[config.mk]
export PLATFORM = ihp-sg13g2
export DESIGN_NAME = fclk_align
export DESIGN_NICKNAME = d
export VERILOG_FILES = /design/src/rtl/fclk_align.sv
export SDC_FILE = /design/constraint.sdc
export NUM_CORES = 1
export LEC_CHECK = 0
export BUFFER_PORTS_ARGS = -buffer_cell sg13g2_buf_2
export CAP_MARGIN = 20
export CORE_MARGIN = 17
export CORE_UTILIZATION = 51
export DETAILED_ROUTE_END_ITERATION = 8
export PLACE_DENSITY_LB_ADDON = 0.12
export SETUP_SLACK_MARGIN = 0.5
export SLEW_MARGIN = 20
export SYNTH_ARGS = -nofsm -noshare
export SYNTH_HDL_FRONTEND = slang
export SYNTH_SLANG_ARGS = --single-unit
[constraint.sdc]
create_clock -name divclk -period 2.4 [get_ports divclk]
set_clock_uncertainty 0.05 [all_clocks]
set_input_delay 0.12 -clock divclk [delete_from_list [all_inputs] [get_ports divclk]]
set_output_delay 0.12 -clock divclk [all_outputs]
set_load 0.02 [all_outputs]
[src/rtl/fclk_align.sv]
// fclk_align: frame-clock word aligner driving deserializer bitslip.
// Ports: divclk/rst (sync, active-high), fclk_deser word, restart,
//   bitslip pulse, aligned, align_err, slip_count.
module fclk_align #(
   parameter logic [7:0]  EXPECTED_PATTERN = 8'hF0,
   parameter int unsigned LOCK_COUNT       = 16,
   parameter int unsigned LOSS_COUNT       = 4,
   parameter int unsigned SETTLE_CYCLES    = 4,
   parameter int unsigned MAX_SLIPS        = 8
) (
   input  logic       divclk,
   input  logic       rst,
   input  logic [7:0] fclk_deser,
   input  logic       restart,
   output logic       bitslip,
   output logic       aligned,
   output logic       align_err,
   output logic [3:0] slip_count
);

   localparam int MW = $clog2(LOCK_COUNT + 1);
   localparam int LW = $clog2(LOSS_COUNT + 1);
   localparam int SW = $clog2(SETTLE_CYCLES + 1);

   localparam logic [MW-1:0] LOCK_LAST =
      MW'(LOCK_COUNT - 1);
   localparam logic [LW-1:0] LOSS_LAST =
      LW'(LOSS_COUNT - 1);
   localparam logic [SW-1:0] SETTLE_LOAD =
      SW'(SETTLE_CYCLES - 1);
   localparam logic [3:0] SLIP_MAX =
      4'(MAX_SLIPS);

   typedef enum logic [2:0] {
      S_CHECK,
      S_SLIP,
      S_SETTLE,
      S_LOCKED,
      S_FAIL
   } state_t;

   state_t        state_q, state_d;
   logic [MW-1:0] match_q, match_d;
   logic [LW-1:0] miss_q, miss_d;
   logic [SW-1:0] settle_q, settle_d;
   logic [3:0]    slips_q, slips_d;

   logic bitslip_q, bitslip_d;
   logic aligned_q, aligned_d;
   logic err_q, err_d;

   logic is_match;

   assign is_match = (fclk_deser == EXPECTED_PATTERN);

   always_comb begin
      state_d  = state_q;
      match_d  = match_q;
      miss_d   = miss_q;
      settle_d = settle_q;
      slips_d  = slips_q;

      if (restart) begin
         state_d  = S_CHECK;
         match_d  = '0;
         miss_d   = '0;
         settle_d = '0;
         slips_d  = '0;
      end else begin
         unique case (state_q)
            S_CHECK: begin
               if (is_match) begin
                  if (match_q == LOCK_LAST) begin
                     state_d = S_LOCKED;
                     match_d = '0;
                  end else begin
                     match_d = match_q + 1'b1;
                  end
               end else begin
                  match_d = '0;
                  if (slips_q == SLIP_MAX) begin
                     state_d = S_FAIL;
                  end else begin
                     state_d = S_SLIP;
                  end
               end
            end

            S_SLIP: begin
               slips_d  = slips_q + 1'b1;
               settle_d = SETTLE_LOAD;
               state_d  = S_SETTLE;
            end

            // Words are still in flux after a slip; ignore them.
            S_SETTLE: begin
               if (settle_q == '0) begin
                  state_d = S_CHECK;
               end else begin
                  settle_d = settle_q - 1'b1;
               end
            end

            S_LOCKED: begin
               if (is_match) begin
                  miss_d = '0;
               end else if (miss_q == LOSS_LAST) begin
                  state_d = S_CHECK;
                  miss_d  = '0;
                  match_d = '0;
                  slips_d = '0;
               end else begin
                  miss_d = miss_q + 1'b1;
               end
            end

            S_FAIL: begin
               state_d = S_FAIL;
            end

            default: begin
               state_d = S_CHECK;
            end
         endcase
      end
   end

   // Outputs are decoded from the next state so that
   // they are registered yet line up with the state.
   always_comb begin
      bitslip_d = (state_d == S_SLIP);
      aligned_d = (state_d == S_LOCKED);
      err_d     = (state_d == S_FAIL);
   end

   always_ff @(posedge divclk) begin
      if (rst) begin
         state_q   <= S_CHECK;
         match_q   <= '0;
         miss_q    <= '0;
         settle_q  <= '0;
         slips_q   <= '0;
         bitslip_q <= 1'b0;
         aligned_q <= 1'b0;
         err_q     <= 1'b0;
      end else begin
         state_q   <= state_d;
         match_q   <= match_d;
         miss_q    <= miss_d;
         settle_q  <= settle_d;
         slips_q   <= slips_d;
         bitslip_q <= bitslip_d;
         aligned_q <= aligned_d;
         err_q     <= err_d;
      end
   end

   assign bitslip    = bitslip_q;
   assign aligned    = aligned_q;
   assign align_err  = err_q;
   assign slip_count = slips_q;

endmodule

[ihp-sg13g2_excerpts/config.mk]
# Excerpt of ihp-sg13g2/config.mk
# A value set with ?= is a default, which the design's own settings replace.
export DONT_USE_CELLS += \
sg13g2_lgcp_1 \
sg13g2_sighold \
sg13g2_slgcp_1 \
sg13g2_dfrbp_2
export MIN_ROUTING_LAYER    ?= Metal2
export MAX_ROUTING_LAYER    ?= Metal5
[ihp-sg13g2_excerpts/tech.lef]
# Excerpt of ihp-sg13g2/lef/sg13g2_tech.lef
LAYER Metal2
  TYPE ROUTING ;
  DIRECTION VERTICAL ;
  PITCH 0.48 ;
  WIDTH 0.20 ;
END Metal2
LAYER Metal3
  TYPE ROUTING ;
  DIRECTION HORIZONTAL ;
  PITCH 0.42 ;
  WIDTH 0.20 ;
END Metal3
LAYER Metal4
  TYPE ROUTING ;
  DIRECTION VERTICAL ;
  PITCH 0.48 ;
  WIDTH 0.20 ;
END Metal4
LAYER Metal5
  TYPE ROUTING ;
  DIRECTION HORIZONTAL ;
  PITCH 0.42 ;
  WIDTH 0.20 ;
END Metal5
# Excerpt of ihp-sg13g2/lef/sg13g2_stdcell.lef
SITE CoreSite
  CLASS CORE ;
  SIZE 0.48 BY 3.78 ;
END CoreSite
[ihp-sg13g2_excerpts/setRC.tcl]
# Excerpt of ihp-sg13g2/setRC.tcl
# Resistance in kohm and capacitance in pF, per um of wire. Final timing uses extracted values instead.
set_layer_rc -layer Metal2 -resistance 2.53519E-03 -capacitance 1.69121E-04
set_layer_rc -layer Metal3 -resistance 1.54329E-03 -capacitance 1.82832E-04
set_layer_rc -layer Metal4 -resistance 6.31424E-04 -capacitance 1.66454E-04
set_layer_rc -layer Metal5 -resistance 6.84051E-04 -capacitance 8.57431E-05
set_wire_rc -signal -resistance 2.07259E-03 -capacitance 1.73072E-04
set_wire_rc -clock -resistance 2.48603E-03 -capacitance 1.44812E-04
[ihp-sg13g2_excerpts/cells.lib]
/* Parts of the Liberty data used for synthesis and timing (excerpt, values as in the source). It
   holds, for a selection of cell families, the type with the most total area after synthesis of run
   1. It also covers part of the worst setup path after synthesis of run 1. Delay tables are given
   for some arcs of that path, cut to the rows and columns near its slews and loads. Further tables
   are examples, with their first few index points only. Other cells, attributes and tables are
   omitted. */
/* ihp-sg13g2/lib/sg13g2_stdcell_typ_1p20V_25C.lib */
library (sg13g2_stdcell_typ_1p20V_25C) {
  delay_model : table_lookup;
  capacitive_load_unit (1,pf);
  leakage_power_unit : "1pW";
  time_unit : "1ns";
  voltage_unit : "1V";
  nom_temperature : 25;
  nom_voltage : 1.2;
  operating_conditions (sg13g2_stdcell_typ_1p20V_25C) {
    process : 1;
    temperature : 25;
    voltage : 1.2;
  }
  power_lut_template (POWER_7x7ds1) {
    variable_1 : input_transition_time;
    variable_2 : total_output_net_capacitance;
  }
  lu_table_template (TIMING_DELAY_7x7ds1) {
    variable_1 : input_net_transition;
    variable_2 : total_output_net_capacitance;
  }
  power_lut_template (passive_POWER_7x1ds1) {
    variable_1 : input_transition_time;
  }
  cell (sg13g2_a21oi_1) {
    area : 9.072;
    cell_leakage_power : 114.477;
    pin (Y) {
      direction : "output";
      function : "!((A1*A2)+B1)";
      max_capacitance : 0.3;
    }
    pin (A1) {
      direction : "input";
      capacitance : 0.00301392;
    }
    pin (A2) {
      direction : "input";
      capacitance : 0.00304949;
    }
    pin (B1) {
      direction : "input";
      capacitance : 0.00287829;
    }
  }
  cell (sg13g2_buf_4) {
    area : 14.5152;
    pin (X) {
      direction : "output";
      function : "A";
      max_capacitance : 1.2;
      timing () {
        related_pin : "A";
        timing_sense : positive_unate;
        timing_type : combinational;
        cell_fall (TIMING_DELAY_7x7ds1) {
          index_1 ("0.0966, 0.174");
          index_2 ("0.001, 0.0936, 0.156");
          values ( \
            "0.0998451, 0.165055, 0.200625", \
            "0.124525, 0.191821, 0.227359" \
          );
        }
      }
    }
    pin (A) {
      direction : "input";
      capacitance : 0.00370215;
    }
  }
  cell (sg13g2_dfrbpq_1) {
    area : 48.9888;
    cell_leakage_power : 510.516;
    pin (Q) {
      direction : "output";
      function : "IQ";
      max_capacitance : 0.3;
      timing () {
        related_pin : "CLK";
        timing_sense : non_unate;
        timing_type : rising_edge;
        cell_fall (TIMING_DELAY_7x7ds1) {
          index_1 ("0.0186, 0.0966");
          index_2 ("0.0234, 0.039");
          values ( \
            "0.209118, 0.243731", \
            "0.246853, 0.281603" \
          );
        }
      }
    }
    pin (CLK) {
      direction : "input";
      capacitance : 0.00276968;
      internal_power () {
        rise_power (passive_POWER_7x1ds1) {
          index_1 ("0.0186, 0.0966, 0.174");
          values ( \
            "0.0110468, 0.0106605, 0.0106869" \
          );
        }
      }
    }
    pin (D) {
      direction : "input";
      capacitance : 0.00141962;
    }
    pin (RESET_B) {
      direction : "input";
      capacitance : 0.00508666;
    }
    ff (IQ,IQN) {
      clear : "RESET_B'";
      clocked_on : "CLK";
      next_state : "D";
    }
  }
  cell (sg13g2_nand3b_1) {
    area : 12.7008;
    pin (Y) {
      direction : "output";
      function : "!(!A_N*B*C)";
      max_capacitance : 0.3;
      timing () {
        related_pin : "A_N";
        timing_sense : positive_unate;
        timing_type : combinational;
        cell_fall (TIMING_DELAY_7x7ds1) {
          index_1 ("0.0186, 0.0966");
          index_2 ("0.001, 0.0234");
          values ( \
            "0.0761481, 0.214057", \
            "0.107709, 0.245637" \
          );
        }
      }
    }
    pin (A_N) {
      direction : "input";
      capacitance : 0.00222256;
    }
    pin (B) {
      direction : "input";
      capacitance : 0.00297309;
    }
    pin (C) {
      direction : "input";
      capacitance : 0.00298984;
    }
  }
  cell (sg13g2_o21ai_1) {
    area : 9.072;
    cell_leakage_power : 126.64;
    pin (Y) {
      direction : "output";
      function : "!((A1+A2)*B1)";
      max_capacitance : 0.3;
      internal_power () {
        related_pin : "B1";
        rise_power (POWER_7x7ds1) {
          index_1 ("0.0186, 0.0966, 0.174");
          index_2 ("0.001, 0.0234");
          values ( \
            "0.00172614, 0.00224959", \
            "0.00156982, 0.00200902", \
            "0.00172095, 0.00186158" \
          );
        }
      }
    }
    pin (A1) {
      direction : "input";
      capacitance : 0.00337155;
    }
    pin (A2) {
      direction : "input";
      capacitance : 0.0033406;
    }
    pin (B1) {
      direction : "input";
      capacitance : 0.00320963;
    }
  }
  cell (sg13g2_or4_1) {
    area : 14.5152;
    pin (X) {
      direction : "output";
      function : "(A+B+C+D)";
      max_capacitance : 0.3;
      timing () {
        related_pin : "C";
        timing_sense : positive_unate;
        timing_type : combinational;
        cell_fall (TIMING_DELAY_7x7ds1) {
          index_1 ("0.0186, 0.0966");
          index_2 ("0.001, 0.0234");
          values ( \
            "0.166238, 0.252877", \
            "0.191865, 0.279143" \
          );
        }
      }
    }
    pin (A) {
      direction : "input";
      capacitance : 0.00258785;
    }
    pin (B) {
      direction : "input";
      capacitance : 0.00249715;
    }
    pin (C) {
      direction : "input";
      capacitance : 0.00246439;
    }
    pin (D) {
      direction : "input";
      capacitance : 0.00238229;
    }
  }
}
# Word level (Yosys, flattened, before mapping)
# Index checks and enable logic that the tools add are counted.
# totals
n_memories,0
register_bits,21
wordCells,55
mem_bits_rw,0
latch_bits,0
rom_bits,0
# op_classes
n_eq_ne,14
div_mod_pow,0
n_addsub,4
multipliers,0
reduce_logical,9
bitwise_logic,0
shifts,0
magnitude_cmp,0
n_mux,20
# op_table
op,n
$mux 3,10
$mux 5,4
$pmux 3 s5,1
$eq 3x2->1 const B,4
$pmux 5 s2,1
$eq 8x8->1 const B,1
$mux 4,2
$pmux 4 s2,1
$eq 3x1->1 const B,2
$eq 3x3->1 const B,2
$logic_not 3->1,2
$ne 2x2->1 const B,3
$pmux 3 s2,1
$reduce_and 3->1,2
$reduce_bool 2->1,3
$add 5x1->5 const B,1
$eq 5x4->1 const B,1
$add 4x1->4 const B,1
$eq 4x4->1 const B,1
$add 3x1->3 const B,1
$sub 3x1->3 const B,1
$reduce_and 2->1,1
$reduce_or 2->1,1

# Longest topological paths before layout
# Gate-level depths: netlist of run 1.
# depth
depth_word,6
ltp_mapped,6

# Worst setup path after synthesis of run 1
# OpenSTA, ideal clock, no wires.
# synth_timing
path_kind,register -> register
from,"register, netlist name align_err"
to,register miss_q[1]
required_time_ns,2.224
n_path_buf,2
arrival_time_ns,0.841
stages_incl_launch_ff,6
path_slack_ns,1.383
setup_time_ns,0.126
path_cell_list,dfrbpq_1 > buf_8 > nand3b_1 > buf_4 > or4_1 > a21oi_1
# synth_lines
element,line_no,source
to (signal assigned),149,miss_q <= miss_d;
to (decl),44,"logic [LW-1:0] miss_q, miss_d;"

# The excerpt's cells in the synthesized netlist of run 1
# synth_cells_by_type
cell_type,n,area_um2
dfrbpq_1,20,979.8
o21ai_1,16,145.2
a21oi_1,15,136.1
nand3b_1,5,63.5
or4_1,2,29.0
buf_4,1,14.5
types not in the excerpt (26),78,816.4
all cells,137,2184.5

# Slew, load and delay along the worst setup path after synthesis of run 1
# OpenSTA, ideal clock, no wires.
# synth_launch
path_kind,register -> register
launch_clock_arrival_ns,0.0000
# synth_path_arcs
cell_type,arc,edges,in_slew_ns,fanout,output_load_pF,cell_delay_ns,t_out_ns
dfrbpq_1,CLK to Q,rise to fall,0.0000,2,0.0284,0.2112,0.2112
buf_8,A to X,fall to fall,0.0936,10,0.0260,0.1078,0.3190
nand3b_1,A_N to Y,fall to fall,0.0278,4,0.0118,0.1465,0.4655
buf_4,A to X,fall to fall,0.1228,10,0.0296,0.1286,0.5940
or4_1,C to X,fall to fall,0.0405,1,0.0030,0.1812,0.7752
a21oi_1,A2 to Y,fall to rise,0.0421,1,0.0014,0.0659,0.8411
# synth_capture
arrival_time_ns,0.8411
required_time_ns,2.2237
path_slack_ns,1.3826

==> results of run 1 <==
==> registers in the layout (all words and copies together), names as in the netlist <==
signal	count
slip_count	4
aligned	1
bitslip	1
state_q	2
miss_q	3
match_q	5
align_err	1
settle_q	3
==> routing by layer <==
layer   vias to the layer above  GRT usage (%)  routed length (µm)
Metal1                      562              -                   -
Metal2                      436           14.9                1970
Metal3                       32           8.33                1430
Metal4                        2         0.0504                 101
Metal5                        -              0                   4
==> cells by family after synthesis <==
logic type,after synthesis,synth area share [%]
compound gates,38,17.2
other cells,1,0.332
buf+inv,16,9.14
simple gates,62,28.5
flops,20,44.9
==> worst min-delay path by stage <==
stage | to | from | cells past startpoint
floorplan | settle_q[2] | settle_q[2] | 2
global placement | settle_q[2] | settle_q[2] | 2
detailed placement | miss_q[2] | miss_q[2] | 2
CTS | settle_q[2] | rst | 4
global route | settle_q[2] | rst | 4
finish | settle_q[2] | rst | 4
==> power by group through the flow <==
stage	logic [mW]	registers, mW	clock network (mW)
5_1_grt	0.0392	0.454	0.127
4_1_cts	0.0340	0.454	0.114
3_5_place_dp	0.0339	0.463	0
3_3_place_gp	0.0329	0.462	0
6_report	0.0348	0.455	0.110
2_1_floorplan	0.0261	0.464	0
==> cell type report <==
| class | count | area (µm²) |
|---|---|---|
| Inverter | 9 | 49.0 |
| Timing Repair Buffer | 24 | 205 |
| Tie cell | 20 | 145 |
| Multi-Input combinational cell | 100 | 998 |
| Fill cell | 228 | 1500 |
| Clock buffer | 5 | 45.4 |
| Sequential cell | 20 | 980 |
==> layout by cell type (no fill, tap or decap) <==
cell type | Yosys | layout
sg13g2_buf_2 | 0 | 22
sg13g2_nand2b_1 | 6 | 6
sg13g2_tiehi | 1 | 20
sg13g2_nand2_2 | 1 | 1
sg13g2_a21o_1 | 2 | 2
sg13g2_and2_1 | 5 | 5
sg13g2_dfrbpq_1 | 20 | 20
sg13g2_nor4_2 | 1 | 1
sg13g2_nor3_1 | 8 | 8
sg13g2_nor2_1 | 9 | 9
sg13g2_inv_1 | 9 | 9
sg13g2_or4_1 | 2 | 2
sg13g2_a22oi_1 | 1 | 1
sg13g2_buf_1 | 3 | 7
sg13g2_and4_2 | 1 | 1
sg13g2_a21oi_1 | 15 | 15
sg13g2_a221oi_1 | 3 | 3
sg13g2_nand3b_1 | 5 | 5
sg13g2_or3_2 | 1 | 1
sg13g2_and4_1 | 1 | 1
sg13g2_a21o_2 | 1 | 1
sg13g2_nand2b_2 | 1 | 1
sg13g2_nor4_1 | 3 | 3
sg13g2_nand3_1 | 4 | 4
sg13g2_nand2_1 | 5 | 5
sg13g2_and3_1 | 3 | 3
sg13g2_nand4_1 | 1 | 1
sg13g2_o21ai_1 | 16 | 16
sg13g2_nor2b_1 | 3 | 3
sg13g2_or2_1 | 2 | 2
==> metrics by stage <==
| stage | setup slack, ns | util, % | instance area, µm² |
|---|---|---|---|
| 2_1_floorplan | 1.38 | - | 2320 |
| 3_3_place_gp | 1.24 | 60.6 | 2380 |
| 3_5_place_dp | 1.17 | 60.6 | 2380 |
| 4_1_cts | 1.15 | 61.8 | 2420 |
| 5_1_grt | 1.03 | 61.8 | 2420 |
| 6_report | 1.12 | 61.8 | 2420 |
==> worst min-delay path: stages <==
cell and delay (ns):
sg13g2_buf_2 0.06, sg13g2_nor2_1 0.07, sg13g2_nand2_1 0.05, sg13g2_a21oi_1 0.03
==> Yosys cell counts, types with 3 or more instances <==
cell	number	area, µm²
sg13g2_dfrbpq_1	20	980
sg13g2_o21ai_1	16	145
sg13g2_a21oi_1	15	136
sg13g2_inv_1	9	49.0
sg13g2_nor2_1	9	65.3
sg13g2_nor3_1	8	72.6
sg13g2_nand2b_1	6	54.4
sg13g2_and2_1	5	45.4
sg13g2_nand2_1	5	36.3
sg13g2_nand3b_1	5	63.5
sg13g2_nand3_1	4	36.3
sg13g2_a221oi_1	3	43.5
sg13g2_and3_1	3	38.1
sg13g2_buf_1	3	21.8
sg13g2_nor2b_1	3	27.2
sg13g2_nor4_1	3	32.7
==> impl.org, run 1 <==
** CTS
- TritonCTS built the clock tree.
- Cell at the root of the clock tree :: sg13g2_buf_2
- Clk buf depth :: 2
- Worst-Skew Late Latency :: 0.19 ns
- In this run, post-CTS hold repair placed 0 buffers.
- The H-tree was split into 2 levels.
- Sink Count :: 20
- Number of gates resized after cts :: 0
- Once the clock tree was built, the setup fixing pass inserted 0 buffers.
- Clock transition at path regs :: 0.06 ns
- In this run, CTS created clock tree buffers numbering 5.

** Yosys
- Counting flops and latches in the post-synthesis netlist gives 20.
- Dominant register cell in the synthesized netlist :: sg13g2_dfrbpq_1
- Ys Warns :: 1
- Synthesized area per cell :: 15.9 µm²
- Synthesis produced 137 cells.
- In this run the cell area of the synthesized design comes to 2180 µm².
- For this run, the register share of the synthesized area comes to 44.9%.
- Number of distinct standard cells referenced by the synthesized netlist :: 32

** Place
- Placer's final routability congestion estimate :: 0.470
- Detailed Place HPWL :: 2.71 mm
- I/O Buffers :: 17
- Including well taps, the total number of placed cells is 173.

** Global route
- Global route total overflow :: 0
- Initial antenna violation count :: 0
- The first global-routing pass estimated 5.93 mm of wire.
- For this run, the total global-route usage over all layers was measured as 5.60%.
- Via count of the first global-routing pass :: 1,049
- Largest net degree at the start of global routing :: 9

** Cells and area
- The number of antenna diodes in the final layout is 0.
- Net total in the final layout :: 191
- Excluding fillers, the count of instances in the completed layout stands at 178.
- Layout Area Growth over Synthesis :: 10.9%
- In the final layout, the share of cells above drive strength 1 is 15.7%.

** Power
- VDD sags by at most 0.00143 V.
- For this design the total switching power over the nets is 0.0922 mW.
- The design draws 0.600 mW.
- Power spread over the standard cell area amounts to 248 nW/µm².
- Clk pwr share :: 18.3%
- Internal power summed over all cells :: 0.507 mW
- The analysis attributes to cell leakage a power of 98.1 nW.
- Power share of the sequential group :: 75.9%
- Proportion of total power due to net switching :: 15.4%
- Combinational logic burns 5.8% of the power.

** Drt
- Total routed wirelength :: 3.51 mm
- The pre-antenna-repair detailed-routing pass consisted of 4 iterations.
- Across all layers, the routed design uses 1,032 vias.
- After detailed routing, the number of remaining DRC violations is 0.
- After detailed routing, the number of vias per cell comes to 5.80.
- Average wire per standard cell :: 19.7 µm
- Once detail routing completed, the nets flagged for antenna violations numbered 0.
- After the first detailed-routing iteration, the DRC count stood at 54.

** Critical path
- Worst setup path startpoint :: align_err
- For this run, the slowest stage of the critical path takes 0.28 ns.
- The worst register-to-register path has a depth of 5.
- Data arrival time of the worst path :: 1.30 ns
- Critical path depth in cells :: 5
- Among the stages of the critical path, the cell type that occurs most often is sg13g2_buf_1.
- Traced cell by cell, the critical path runs through buf_1, nand3b_1, buf_1, or4_1, a21oi_1.
- The worst register-to-register path ends at miss_q[1].
- CP delay by family, top :: simple AND/OR/NAND/NOR gates
- The critical path is of the reg -> reg type.
- STA puts the critical path data required time at 2.42 ns.
- Kind of end point of the critical path :: flop
- Nature of the critical path startpoint :: flop
- On the critical path, the stage with the largest delay is an instance of sg13g2_nand3b_1.
- Critical Path End :: miss_q[1]
- The worst register-to-register path begins at align_err.
- The setup check on the worst reg-to-reg path leaves a slack of 1.12 ns.
- Combined buffer and inverter count along the critical path :: 2
- Along the worst path, the maximum fanout reaches 7.

** Die
- The core region is 3920 µm².
- Once the floorplan was initialized, standard cells occupied 55.7% of the core.
- In this run the vertical extent of the chip is 99.4 µm.
- The floorplan step defined a die boundary enclosing 9890 µm².
- The floorplan has 16 rows.
- The flow inserted 0 tap cells.
- From left edge to right edge, the die measures 99.4 µm.
- Number of top-level design ports :: 18

** STA
- Of the available clock period, the critical path in the final layout requires 53.2%.
- Unrepaired setup endpoints after global routing :: false
- On the final layout, the worst hold slack is 0.120 ns.
- The number of max-fanout violations in the final report was 0.
- Summed over all failing endpoints, the final setup total negative slack is 0 ns.
- Headroom to the max-slew limit came out at 89.1%.
- The hold violation count in the final report came to 0.
- Final critical path time including I/O delays and setup :: 1.28 ns
- Actual slew at the worst max-slew pin :: 0.274 ns
- Maximum achievable frequency :: 783 MHz
- Final setup violation count :: 0
- Final slew viol count :: 0

** Min path
- The worst hold path belongs to the class in -> reg.

** Job
- Number of max-cap violations :: 0

** Run status
- Outcome :: complete, no violations
(Power assumes the default switching activity.)
==> inputs of run 2 (changes only) <==
--- a/config.mk
+++ b/config.mk
@@ -5,6 +5,7 @@
 export SDC_FILE = /design/constraint.sdc
 export NUM_CORES = 1
 export LEC_CHECK = 0
+export ABC_AREA = 1
 export BUFFER_PORTS_ARGS = -buffer_cell sg13g2_buf_2
 export CAP_MARGIN = 20
 export CORE_MARGIN = 17
==> constraint.sdc (replaced) <==
create_clock -name divclk -period 1.3 [get_ports divclk]
set_clock_uncertainty 0.05 [all_clocks]
set_input_delay 0.065 -clock divclk [delete_from_list [all_inputs] [get_ports divclk]]
set_output_delay 0.065 -clock divclk [all_outputs]
set_load 0.02 [all_outputs]
==> impl.org, run 2 <==
** Run status
- Outcome :: complete, no violations

** STA
- Worst max-slew margin expressed relative to the limit :: 89.0% (-0.13 points)
- The highest clock rate is 982 MHz (+25%).
- Worst-case hold slack :: 0.0352 ns (-0.0848 ns)
- Final critical path time including I/O delays and setup :: 1.02 ns (-0.259 ns)
- Share of the cycle needed by the critical path after routing :: 78.4% (+25 points)
- The number of failing setup endpoints in the final timing report is 0 (unchanged).
- Actual slew at the worst max-slew pin :: 0.277 ns (+0.00334 ns)
- The final setup slack of the worst path was 0.281 ns (-0.841 ns).
- The final max-slew violation count is 0 (unchanged).
- Unrepaired setup endpoints after global routing :: true
- Setup TNS :: 0 ns (unchanged)
- Pins over their fanout limit :: 0 (unchanged)
- Final hold violations :: 0 (unchanged)

** Yosys
- Dominant register cell in the synthesized netlist :: sg13g2_dfrbpq_1
- The count of different cell masters after synthesis is 21 (-34%).
- Ys Warns :: 1 (unchanged)
- Seq/Total Area, Yosys :: 48.7% (+3.9 points)
- Most frequently used cell type in the post-synthesis netlist :: sg13g2_nand2_1
- Area of the mapped netlist :: 2010 µm² (-8.0%)
- Cells after synthesis :: 145 (+5.8%)
- Ranked by instance count, the synthesized netlist is headed by sg13g2_nand2_1, sg13g2_dfrbpq_1, sg13g2_inv_1, sg13g2_nor2_1, sg13g2_a21oi_1.
- Synthesized area per cell :: 13.9 µm² (-13%)
- Biggest area consumer among synthesized cells :: sg13g2_dfrbpq_1
- The flop and latch count out of synthesis was 20 (unchanged).
- Leading cell types by total area after synthesis :: sg13g2_dfrbpq_1, sg13g2_nand2_1, sg13g2_a21oi_1, sg13g2_nor2_1, sg13g2_nand3_1
- Area fraction of the dominant cell type after synthesis :: 48.7% (+3.9 points)

** Drt
- Vias :: 1,127 (+9.2%)
- The wire length on Metal2 was 2.33 mm (+18%).
- Metal3 WL post-DR :: 1.41 mm (-1.7%)
- Via-to-Cell Ratio :: 5.19 (-10%)
- DR WL Metal4 :: 190 µm (+88%)
- Number of detailed-route iterations in the first pass :: 4 (unchanged)
- The number of remaining DRC errors is 0 (unchanged).
- The number of routed nets with antenna violations is 0 (unchanged).
- Average wire per standard cell :: 18.2 µm (-7.5%)
- The total wire length was 3.95 mm (+13%).
- Iteration-0 DRC Markers :: 134 (+150%)

** Die
- The height of the die is 96.8 µm (-2.7%).
- The starting density of the core is 53.3% (-2.5 points).
- The die width was 96.8 µm (-2.7%).
- Die ar. :: 9370 µm² (-5.3%)
- The total core area came to 3770 µm² (-3.7%).
- Number of tap instances :: 0 (unchanged)
- Num rows :: 16 (unchanged)
- The top-level port count came to 18 (unchanged).

** CTS
- The number of H-tree branching levels is 2 (unchanged).
- Hold-fix buffers, CTS :: 0 (unchanged)
- CTS placed an instance of sg13g2_buf_2 at the clock tree root.
- The buffer levels on the longest clock path is 2 (unchanged).
- Sink Count :: 20 (unchanged)
- CTS tree :: built
- The total CTS buffers came to 5 (unchanged).
- The clock edge transition at the registers on the reported setup and hold paths came to 0.07 ns (about the same).
- The clock latency reported for the late side of the worst-skew pair was 0.19 ns (about the same).

** Global route
- Largest net degree at the start of global routing :: 8 (-1)
- Global route total overflow :: 0 (unchanged)
- The global-route track usage on Metal4 came to 0% (-0.050 points).
- Most Crowded Layer GR :: Metal2
- The via count of the first global-routing pass is 1,087 (+3.6%).
- Metal3 demand-to-capacity share in global routing :: 8.55% (+0.23 points)
- The total routing usage reported by global routing is 6.38% (+0.78 points).
- The fraction of Metal2 tracks used by global routing was 18.3% (+3.5 points).
- The initial antenna violation count was 0 (unchanged).
- First-pass GRT wire length :: 6.50 mm (+9.7%)

** Critical path
- Combined buffer and inverter count along the critical path :: 3 (+1)
- The path length in cells of the critical path is 8 (+3).
- The logic depth of the worst register-to-register path is 8 (+3).
- Data arrival time of the worst path :: 1.04 ns (-0.26 ns)
- The maximum single-stage delay on the critical path came to 0.22 ns (-0.06 ns).
- The critical-path maximum fanout was 4 (-3).
- Nature of the critical path startpoint :: flop
- On the critical path the largest part of the delay comes from simple AND/OR/NAND/NOR gates.
- The required arrival time at the worst endpoint is 1.32 ns (-1.10 ns).
- The critical path goes through inv_4, nor2_2, nand2_2, inv_4, nand3_1, buf_2, nand3_1, a21oi_1.
- STA classifies the critical path endpoint as a flop.
- Cell type of the slowest stage on the worst timing path :: sg13g2_dfrbpq_2
- WS Path Type :: reg -> reg

** Min path
- Cell depth of the worst min-delay path :: 4 (unchanged)
- Tightest Hold Check Type :: in -> reg

** Cells and area
- The number of standard cells in the layout, taps in and fillers out came to 217 (+22%).
- Post-layout instance area :: 2740 µm² (+13%)
- In the layout the commonest cells are sg13g2_buf_2, sg13g2_buf_1, sg13g2_tiehi, sg13g2_nand2_1, sg13g2_inv_1.
- The count of antenna diodes in the layout came to 0 (unchanged).
- Net total in the final layout :: 227 (+19%)
- Layout cell share with drive strength beyond 1 :: 35.5% (+20 points)
- Fillcell total :: 180 (-21%)
- Leaving out fill and tap cells, the most frequent cell in the layout is sg13g2_buf_2.
- Max reg flops :: 5 (unchanged)
- Largest Register :: match_q
- The area growth from synthesis to layout is 36.4%.

** Place
- The count of input and output buffers came to 17 (unchanged).
- The pre-CTS worst setup slack is 0.190 ns (-0.983 ns).
- The placer's final routability congestion estimate is 0.459 (-2.4%).
- The number of cells after detailed placement was 183 (+5.8%).
- Detailed Place HPWL :: 2.67 mm (-1.5%)
- The cell area after placement was 2330 µm² (-2.0%).

** Power
- Maximum VDD drop :: 0.00283 V (+98%)
- The power per cell area was 429 nW/µm² (+73%).
- Leakage Power :: 79.0 nW (-19%)

** Job
- Number of max-cap violations :: 0 (unchanged)
==> run 2: final timing paths <==
path              slack, ns  startpoint         end
setup / recovery       0.28  state_q[0]  match_q[2]
hold / removal         0.04         rst  match_q[3]
setup reg to reg       0.28  state_q[0]  match_q[2]
hold reg to reg        0.23  match_q[4]  match_q[4]
==> run 2: cell type report <==
| class | instances | area, µm² | share of cell area (%) |
|---|---|---|---|
| Sequential cell | 20 | 1000 | 36.5 |
| Multi-Input combinational cell | 102 | 985 | 35.9 |
| Timing Repair Buffer | 45 | 399 | 14.6 |
| Tie cell | 20 | 145 | 5.29 |
| Inverter | 22 | 143 | 5.23 |
| Clock buffer | 8 | 67.1 | 2.45 |
==> run 2: worst register-to-register path, stage by stage, from the launching register on <==
cell and delay (ns):
sg13g2_dfrbpq_2 0.22, sg13g2_inv_4 0.03, sg13g2_nor2_2 0.06, sg13g2_nand2_2 0.09, sg13g2_inv_4 0.04, sg13g2_nand3_1 0.14
sg13g2_buf_2 0.14, sg13g2_nand3_1 0.05, sg13g2_a21oi_1 0.07
==> run 2: stage by stage <==
stage | util, % | power, mW
final | 72.6 | 1.18
after global routing | 72.6 | 1.22
after CTS | 68.8 | 1.17
after detailed placement | 61.7 | 0.931
after global placement | 61.7 | 0.929
after floorplan | - | 0.905
==> run 2: power breakdown <==
| group | internal, mW | switching, mW | total [mW] |
|---|---|---|---|
| Combinational | 0.0393 | 0.0560 | 0.0954 |
| Clock | 0.102 | 0.133 | 0.236 |
| Sequential | 0.840 | 0.00517 | 0.845 |
| Total | 0.982 | 0.195 | 1.18 |
==> run 2: cells by family (layout without fill, tap and decap cells) <==
kind of cell	after synthesis	in the layout	synth area share [%]
XOR/XNOR	2	2	1.44
buffers and inverters	22	75	6.59
other	1	20	0.361
AND/OR/NAND/NOR	81	81	34.3
AO/OA/AOI/OAI	19	19	8.57
flip-flops	20	20	48.7
==> run 2: what timing repair did <==
item	in CTS	in global routing
resized for setup	18	21
setup endpoints to repair	20	22
pin swaps	8	9
setup buffers	19	7
==> run 2: routing by layer <==
metal	up-vias	part of all wire [%]
Metal5	-	0.83
Metal4	3	4.8
Metal3	34	36
Metal2	491	59
Metal1	599	-
==> inputs of run 3 (changes only) <==
==> constraint.sdc (replaced) <==
create_clock -name divclk -period 1 [get_ports divclk]
set_clock_uncertainty 0.05 [all_clocks]
set_input_delay 0.05 -clock divclk [delete_from_list [all_inputs] [get_ports divclk]]
set_output_delay 0.05 -clock divclk [all_outputs]
set_load 0.02 [all_outputs]
==> impl.org, run 3 (same netlist as run 2, synthesis figures left out) <==
** Run status
- The run finished with clean final reports.

** Place
- The cell area after placement is 2400 µm² (+2.9%).
- Dpl cells :: 191 (+4.4%)
- The placer's final routability congestion estimate was 0.470 (+2.5%).
- I/O Buffers :: 17 (unchanged)
- Detailed Place HPWL :: 2.68 mm (+0.23%)
- Minimum setup slack after placement :: 0.0574 ns (-0.133 ns)

** STA
- The worst hold-check slack was 0.0256 ns (-0.00953 ns).
- Final setup violation count :: 0 (unchanged)
- Share of the cycle needed by the critical path after routing :: 94.9% (+17 points)
- The highest clock rate is 1050 MHz (+7.3%).
- Worst max-slew margin expressed relative to the limit :: 93.2% (+4.3 points)
- Final critical path time including I/O delays and setup :: 0.949 ns (-0.0693 ns)
- Final slew viol count :: 0 (unchanged)
- Setup repair after global routing could not meet its margin everywhere.
- The final setup slack of the worst path is 0.0507 ns (-0.231 ns).
- Pins over their fanout limit :: 0 (unchanged)
- Final hold violations :: 0 (unchanged)
- The measured slew at the worst slew-check pin was 0.169 ns (-0.108 ns).
- The total negative setup slack came to 0 ns (unchanged).

** Power
- Maximum VDD drop :: 0.00371 V (+31%)
- Leakage Power :: 77.4 nW (-2.0%)
- The power after layout came to 1.53 mW (+30%).
- P per Cell Area :: 546 nW/µm² (+27%)

** Critical path
- The required arrival time at the worst endpoint came to 1.03 ns (-0.29 ns).
- The critical path is of the reg -> reg type.
- Largest driver fanout on the critical path :: 5 (+1)
- STA classifies the critical path startpoint as a flop.
- Kind of end point of the critical path :: flop
- Data arrival time of the worst path :: 0.98 ns (-0.06 ns)

** Cells and area
- The number of flip-flops under the largest register name was 5 (unchanged).
- The fraction of final layout cells with drive strength greater than 1 came to 35.0% (-0.48 points).
- Core occupancy in the finished layout :: 74.1% (+1.4 points)
- Count of inserted antenna diode cells :: 0 (unchanged)
- Largest Register :: match_q
- Post-layout instance area :: 2800 µm² (+2.0%)
- Highest-count cells in the layout ignoring fill and taps :: sg13g2_buf_2, sg13g2_buf_1, sg13g2_tiehi, sg13g2_nand2_1, sg13g2_inv_1
- Post-layout instance count excluding filler cells :: 220 (+1.4%)
- The number of nets in the finished design is 230 (+1.3%).
- Layout Area Growth over Synthesis :: 39.1%

** Die
- Die ar. :: 9370 µm² (unchanged)
- The die width came to 96.8 µm (unchanged).
- Num rows :: 16 (unchanged)
- Die H :: 96.8 µm (unchanged)
- The top-level port count is 18 (unchanged).
- The number of well taps was 0 (unchanged).
- Starting density of the core :: 53.3% (unchanged)
- Core area :: 3770 µm² (unchanged)

** Drt
- Via-to-Cell Ratio :: 4.87 (-6.2%)
- Average wire per standard cell :: 17.4 µm (-4.3%)
- The number of remaining DRC errors is 0 (unchanged).
- The first-pass detailed-route iteration total was 4 (unchanged).
- The total wire length was 3.84 mm (-3.0%).
- Final antenna-violating net count :: 0 (unchanged)
- Vias :: 1,072 (-4.9%)
- The initial DRC count is 85 (-37%).

** CTS
- The number of hold-repair buffers added at the cts stage was 0 (unchanged).
- The number of H-tree branching levels is 2 (unchanged).
- Clock transition at path regs :: 0.06 ns (about the same)
- Worst-Skew Late Latency :: 0.19 ns (about the same)
- The total CTS buffers was 5 (unchanged).
- The buffer levels on the longest clock path is 2 (unchanged).
- The number of clock sinks was 20 (unchanged).
- Cell at the root of the clock tree :: sg13g2_buf_2
- TritonCTS built the clock tree.

** Global route
- First-pass GRT wire length :: 6.03 mm (-7.3%)
- The global-route congestion overflow total came to 0 (unchanged).
- Overall track demand over capacity in global routing :: 5.92% (-0.47 points)
- Largest net degree at the start of global routing :: 7 (-1)
- The via count of the first global-routing pass came to 1,024 (-5.8%).
- The initial antenna violation count is 0 (unchanged).

** Min path
- The tightest min-delay check is of the in -> reg type.

** Job
- The total of max-cap violations is 0 (unchanged).
==> run 3: worst paths after layout <==
kind / from / endpoint / slack, ns / depth (start not counted)
max: state_q[0] / match_q[0] / 0.05 / 8
min: rst / match_q[3] / 0.03 / 4
max reg2reg: state_q[0] / match_q[0] / 0.05 / 8
min reg2reg: match_q[4] / match_q[4] / 0.24 / 1
==> run 3: worst max-delay path, cell delays in order, from the launching register on <==
cell             delay, ns
sg13g2_dfrbpq_2       0.21
sg13g2_inv_4          0.03
sg13g2_nor2_2         0.07
sg13g2_nand2_2        0.08
sg13g2_inv_4          0.04
sg13g2_nand3_1        0.10
sg13g2_nand2_2        0.10
sg13g2_buf_2          0.10
sg13g2_a21oi_2        0.05
==> run 3: power breakdown <==
group	internal, mW	switching, mW	total (mW)
Combinational	0.0480	0.0701	0.118
Clock	0.133	0.178	0.311
Sequential	1.09	0.00697	1.10
Total	1.27	0.255	1.53
==> run 3: repair_timing <==
item                                    4_1_cts  5_1_grt
endpoints found under the setup margin       27       27
gates resized for setup                      21       15
pin swaps                                     9       10
setup buffers                                15        6
==> run 3: layout make-up <==
| type | count | area (µm²) |
|---|---|---|
| timing repair buffer | 48 | 452 |
| clock buffer | 8 | 67.1 |
| inverter | 22 | 138 |
| tie | 20 | 145 |
| fill | 181 | 978 |
| multi-input combinational | 102 | 996 |
| sequential | 20 | 998 |
==> run 3: per-layer routing <==
layer   part of all wire (%)  wire (µm)  vias up  track usage (%)
Metal4                   5.0        192        0                0
Metal3                    36       1390       31             7.45
Metal2                    59       2260      436             17.6
Metal1                     -          -      605                -
Metal5                     0          0        -                0
